<file path="src/rtl/jk_register_bank_pkg.sv">
// Shared definitions for the JK register bank: operating mode encodings.
package jk_register_bank_pkg;

  typedef enum logic [1:0] {
    MODE_JK   = 2'b00,
    MODE_LOAD = 2'b01,
    MODE_UP   = 2'b10,
    MODE_DOWN = 2'b11
  } mode_e;

endpackage

</file>
<file path="src/rtl/jk_register_bank_jk_cell.sv">
// Single-bit JK flip-flop with asynchronous active-low reset to a supplied value.
module jk_cell
  import jk_register_bank_pkg::*;
(
  input  logic clk,
  input  logic reset,
  input  logic rst_val,
  input  logic en,
  input  logic j,
  input  logic k,
  output logic q
);

  logic r_q;

  always_ff @(posedge clk or negedge reset) begin
    if (!reset) begin
      r_q <= rst_val;
    end else if (en) begin
      unique case ({j, k})
        2'b00:   r_q <= r_q;
        2'b01:   r_q <= 1'b0;
        2'b10:   r_q <= 1'b1;
        default: r_q <= ~r_q;
      endcase
    end
  end

  assign q = r_q;

endmodule

</file>
<file path="src/rtl/jk_register_bank.sv">
// WIDTH-bit bank of JK cells usable as a JK register, loadable register or
// up/down counter, with a terminal-count flag and a registered limit pulse.
module jk_register_bank
  import jk_register_bank_pkg::*;
#(
  parameter int               WIDTH       = 4,
  parameter logic [WIDTH-1:0] RESET_VALUE = '0,
  parameter bit               WRAP        = 1'b1
) (
  input  logic             clk,
  input  logic             reset,
  input  logic             en,
  input  logic [1:0]       mode,
  input  logic [WIDTH-1:0] j,
  input  logic [WIDTH-1:0] k,
  input  logic [WIDTH-1:0] d,
  output logic [WIDTH-1:0] q,
  output logic             tc,
  output logic             ovf
);

  logic [WIDTH-1:0] w_q;
  logic [WIDTH-1:0] w_tog_up;
  logic [WIDTH-1:0] w_tog_dn;
  logic [WIDTH-1:0] w_j;
  logic [WIDTH-1:0] w_k;
  logic             w_limit;
  logic             w_sat;
  logic             r_ovf;

  // Ripple toggle conditions: bit i flips when all lower bits are 1 (up) or 0 (down).
  always_comb begin
    w_tog_up    = '0;
    w_tog_dn    = '0;
    w_tog_up[0] = 1'b1;
    w_tog_dn[0] = 1'b1;
    for (int i = 1; i < WIDTH; i++) begin
      w_tog_up[i] = w_tog_up[i-1] & w_q[i-1];
      w_tog_dn[i] = w_tog_dn[i-1] & ~w_q[i-1];
    end
  end

  always_comb begin
    w_limit = 1'b0;
    unique case (mode)
      MODE_UP:   w_limit = &w_q;
      MODE_DOWN: w_limit = ~|w_q;
      default:   w_limit = 1'b0;
    endcase
  end

  assign tc    = en & w_limit;
  assign w_sat = w_limit & ~WRAP;

  // Saturation is realised by steering every cell to hold (J=K=0).
  always_comb begin
    w_j = '0;
    w_k = '0;
    unique case (mode)
      MODE_JK: begin
        w_j = j;
        w_k = k;
      end
      MODE_LOAD: begin
        w_j = d;
        w_k = ~d;
      end
      MODE_UP: begin
        w_j = w_tog_up;
        w_k = w_tog_up;
      end
      default: begin
        w_j = w_tog_dn;
        w_k = w_tog_dn;
      end
    endcase
    if (w_sat) begin
      w_j = '0;
      w_k = '0;
    end
  end

  for (genvar g = 0; g < WIDTH; g++) begin : g_cell
    jk_cell u_cell (
      .clk     (clk),
      .reset   (reset),
      .rst_val (RESET_VALUE[g]),
      .en      (en),
      .j       (w_j[g]),
      .k       (w_k[g]),
      .q       (w_q[g])
    );
  end

  // A limit event is exactly an enabled edge with tc high.
  always_ff @(posedge clk or negedge reset) begin
    if (!reset) begin
      r_ovf <= 1'b0;
    end else begin
      r_ovf <= tc;
    end
  end

  assign q   = w_q;
  assign ovf = r_ovf;

endmodule
</file>
<file path="config.mk">
export PLATFORM = asap7
export DESIGN_NAME = jk_register_bank
export DESIGN_NICKNAME = d
export VERILOG_FILES = /design/src/rtl/jk_register_bank_pkg.sv /design/src/rtl/jk_register_bank_jk_cell.sv /design/src/rtl/jk_register_bank.sv
export SDC_FILE = /design/constraint.sdc
export NUM_CORES = 1
export LEC_CHECK = 0
export BUFFER_PORTS_ARGS = -buffer_cell BUFx2_ASAP7_75t_R
export CELL_PAD_IN_SITES_DETAIL_PLACEMENT = 1
export CELL_PAD_IN_SITES_GLOBAL_PLACEMENT = 2
export CORE_MARGIN = 0.75
export CORE_UTILIZATION = 30
export CORNER = BC
export DETAILED_ROUTE_END_ITERATION = 12
export MAX_ROUTING_LAYER = M5
export PLACE_DENSITY = 0.88
export SYNTH_ARGS = -nofsm -noshare
export SYNTH_HDL_FRONTEND = slang
export SYNTH_SLANG_ARGS = --single-unit
</file>
<file path="constraint.sdc">
# times in ps, capacitances in fF
create_clock -name clk -period 328 [get_ports clk]
set_input_delay 98.4 -clock clk [delete_from_list [all_inputs] [get_ports clk]]
set_output_delay 98.4 -clock clk [all_outputs]
set_load 0.5 [all_outputs]
</file>
==> parameters.txt <==
Parameter                              Value

Run
  Maxcap violations    0

Worst setup path
  Data required time of the worst path    230 ps
  Worst-path fanout max    10
  Startpoint type of the worst setup path    input port
  Kind of cell adding the most delay to the critical path    buffers and inverters
  Worst reg2reg setup slack    165 ps
  Cell breakdown of the critical path    BUFx2 -> INVx8 -> AND5x1 -> OA21x2 -> BUFx2
  CP bufs+invs    3
  Capture point of the worst path    tc
  Library cell contributing the largest single delay on the critical path    AND5x1_ASAP7_75t_R
  CP dominant cell by count    BUFx2_ASAP7_75t_R
  WS Path Type    input port to primary output
  Worst Reg2Reg Path Length in Cells    5
  Type of element capturing the critical path    primary output
  Biggest cell delay along the critical path    36 ps
  Number of cells on the critical path    5
  Worst R2R End    g_cell[1].u_cell.q
  Worst Setup SP    mode[0]
  Arr. time, crit path    206 ps
  Worst flop-to-flop path startpoint    g_cell[0].u_cell.q

Layout
  Final Core Density    42.2%
  Area added between synthesis and finish    33.5%
  Final-stage net count    109
  Filler cells    187
  Proportion of layout cells with a drive suffix above 1    50.5%
  Diodes inserted    0
  Register cell area after layout    1.90 µm²
  Area of combinational cells with multiple inputs    4.42 µm²

Global routing
  First-pass GRT wire length    289 µm
  Residual overflow from global routing    0
  Largest net degree at the start of global routing    14
  Gr usage total    7.11%
  Via count of the first global-routing pass    754

Yosys
  Combined area of all synthesized cells    7.71 µm²
  Synth Register Bits    5
  Part of the Yosys area used for sequential elements    24.6%
  Share of async-settable or async-resettable flops after synthesis    100%
  Basic-gate share of the synthesized area counting and, or, nand and nor cells    22.9%
  Synth unique cells    24
  Leading register cell type out of synthesis    DFFASRHQNx1_ASAP7_75t_R
  Fraction of the mapped netlist area in compound gates    34.4%
  Share of synthesized cell area in full adder, half adder and majority cells    0%
  Main combinational cell family by area after synthesis    compound AO/OA/AOI/OAI gates
  Syn Area/Cell    0.113 µm²
  YS warnings    1
  Number of instances in the synthesized netlist    68
  XOR/XNOR share of the synthesized area    0%

Clock tree
  Inserted Clock Buffers    3
  CTS root buffer    BUFx2_ASAP7_75t_R
  Number of setup buffers added after CTS    0
  Clock Latency Late Sink    27 ps
  Clock tree from TritonCTS    built
  H-tree depth reported by CTS    1
  Clk sink count    5
  Post-CTS Hold Buffers    0
  Max Buffers Root-to-Sink    2
  CTS clock-pin slew for the worst setup and hold paths    11 ps
  Number of resized instances in the post-cts repair step    0

Routing
  Pre-Repair DR Iteration Count    2
  Post-DR wirelength/cell    1.35 µm
  Detailed-route DRC error count    0
  Remaining antenna violation count    0
  Routed WL    172 µm
  Vias    687
  M2 layer wirelength in the final routing    67 µm
  Uppermost routed layer    M5
  Vias per inst    5.41
  Detailed Route Iter0 Violations    24
  WL M4    8 µm
  M3 layer wire length in the routed design    85 µm

Timing
  FMAX    3280 MHz
  Final Hold Fails    0
  Post-layout minimum cycle time    305 ps
  Worst-case setup margin in the final layout    23.2 ps
  Transition time at the pin with the least slew margin    43.7 ps
  Period utilisation layout    92.9%
  Fin Hold WS    48.4 ps
  Unrepaired setup endpoints after global routing    false
  Slew HR    86.3%
  Final total negative setup slack    0 ps
  Count of final max-slew check failures    0
  # setup viols final    0
  Final clock skew    1.90 ps

Hold path
  Min-Delay Path Class    flop to flop

Floorplan
  Rows    18
  Standard cell core area    24.4 µm²
  Overall die width    6.57 µm
  Die area    43.2 µm²
  Starting density of the core    31.6%
  Boundary Pins    23
  Chip height    6.57 µm

Run status
  Status    complete, no violations

Place
  Number of buffers inserted by port buffering    22
  Final RePlAce weighted congestion    0.484
  Final HPWL DP    145 µm
  Worst slack, placed    23.0 ps

Pwr
  Total power divided by cell area    12400 nW/µm²
  Static leakage power    5.39 nW
  Peak supply drop    4320 µV
-- worst register-to-register path, stage by stage (launching register included) --
cell                     delay [ps]
DFFASRHQNx1_ASAP7_75t_R          54
INVx2_ASAP7_75t_R                15
OA211x2_ASAP7_75t_R              25
AO21x2_ASAP7_75t_R               19
OA211x2_ASAP7_75t_R              27
AOI21x1_ASAP7_75t_R              10
-- registers in the layout, summed over array words and instances (netlist names) --
| register | count |
|---|---|
| g_cell.u_cell.q | 4 |
| ovf | 1 |
-- area by class of cell --
type / instances / area share, %
clock buffers: 4 / 4.39
inverters: 12 / 6.37
multi-input cells: 43 / 42.9
flip-flops and latches: 5 / 18.4
well taps: 36 / 10.2
tie cells: 5 / 2.12
repair buffers: 22 / 15.6
-- Yosys cell counts, drive strengths merged, types with 3 or more instances --
master | count | share of area [%]
OA21 | 3 | 4.0
AND2 | 4 | 4.5
NAND2 | 3 | 3.4
OR3 | 4 | 4.5
DFFASRHQN | 5 | 25
AO21 | 5 | 5.9
INV | 12 | 8.5
BUF | 7 | 9.1
AOI21 | 5 | 7.6
OA211 | 7 | 11
-- per-stage QoR --
stage	area, µm²	total power [mW]	std cells
global route	10.3	0.132	127
detailed placement	9.84	0.0845	123
finish	10.3	0.128	127
global placement	9.84	0.0841	123
CTS	10.3	0.128	127
floorplan	7.89	0.0750	72
-- where the power goes --
group | leakage, nW | switching, mW | internal (mW)
Clock | 0.359 | 0.0113 | 0.0325
Sequential | 0.576 | 0.00779 | 0.0280
Combinational | 4.46 | 0.0225 | 0.0256
-- cells in the final DEF, fill, tap and decap left out, drive strengths merged, types with 3 or more instances in the layout --
master     synthesis  layout
OR3                4       4
OA211              7       7
DFFASRHQN          5       5
INV               12      12
TIEHI              1       5
AND2               4       4
BUF                7      26
NAND2              3       3
OA21               3       3
AO21               5       5
AOI21              5       5
-- cells by family (layout without fill, tap and decap cells) --
| logic type | after synthesis | after routing |
|---|---|---|
| AOI/OAI and AO/OA | 24 | 24 |
| buffers and inverters | 19 | 38 |
| DFF | 5 | 5 |
| other | 1 | 5 |
| and+or+nand+nor | 19 | 19 |
-- worst min-delay path by stage --
| stage | from | endpoint | slack, ps | depth (start not counted) |
|---|---|---|---|---|
| global route | g_cell[1].u_cell.q | g_cell[1].u_cell.q | 50 | 1 |
| detailed placement | g_cell[1].u_cell.q | g_cell[1].u_cell.q | 47 | 1 |
| global placement | g_cell[1].u_cell.q | g_cell[1].u_cell.q | 47 | 1 |
| finish | g_cell[1].u_cell.q | g_cell[1].u_cell.q | 48 | 1 |
| floorplan | g_cell[1].u_cell.q | g_cell[1].u_cell.q | 44 | 1 |
| CTS | g_cell[1].u_cell.q | g_cell[1].u_cell.q | 47 | 1 |
-- metal layers --
metal | up-vias | global-route usage, %
M1 | 276 | -
M2 | 366 | 10.5
M3 | 31 | 11.3
M4 | 14 | 1.20
M5 | 0 | 3.62
M6 | 0 | -
M7 | - | -
Power figures use the tool's default switching activity.
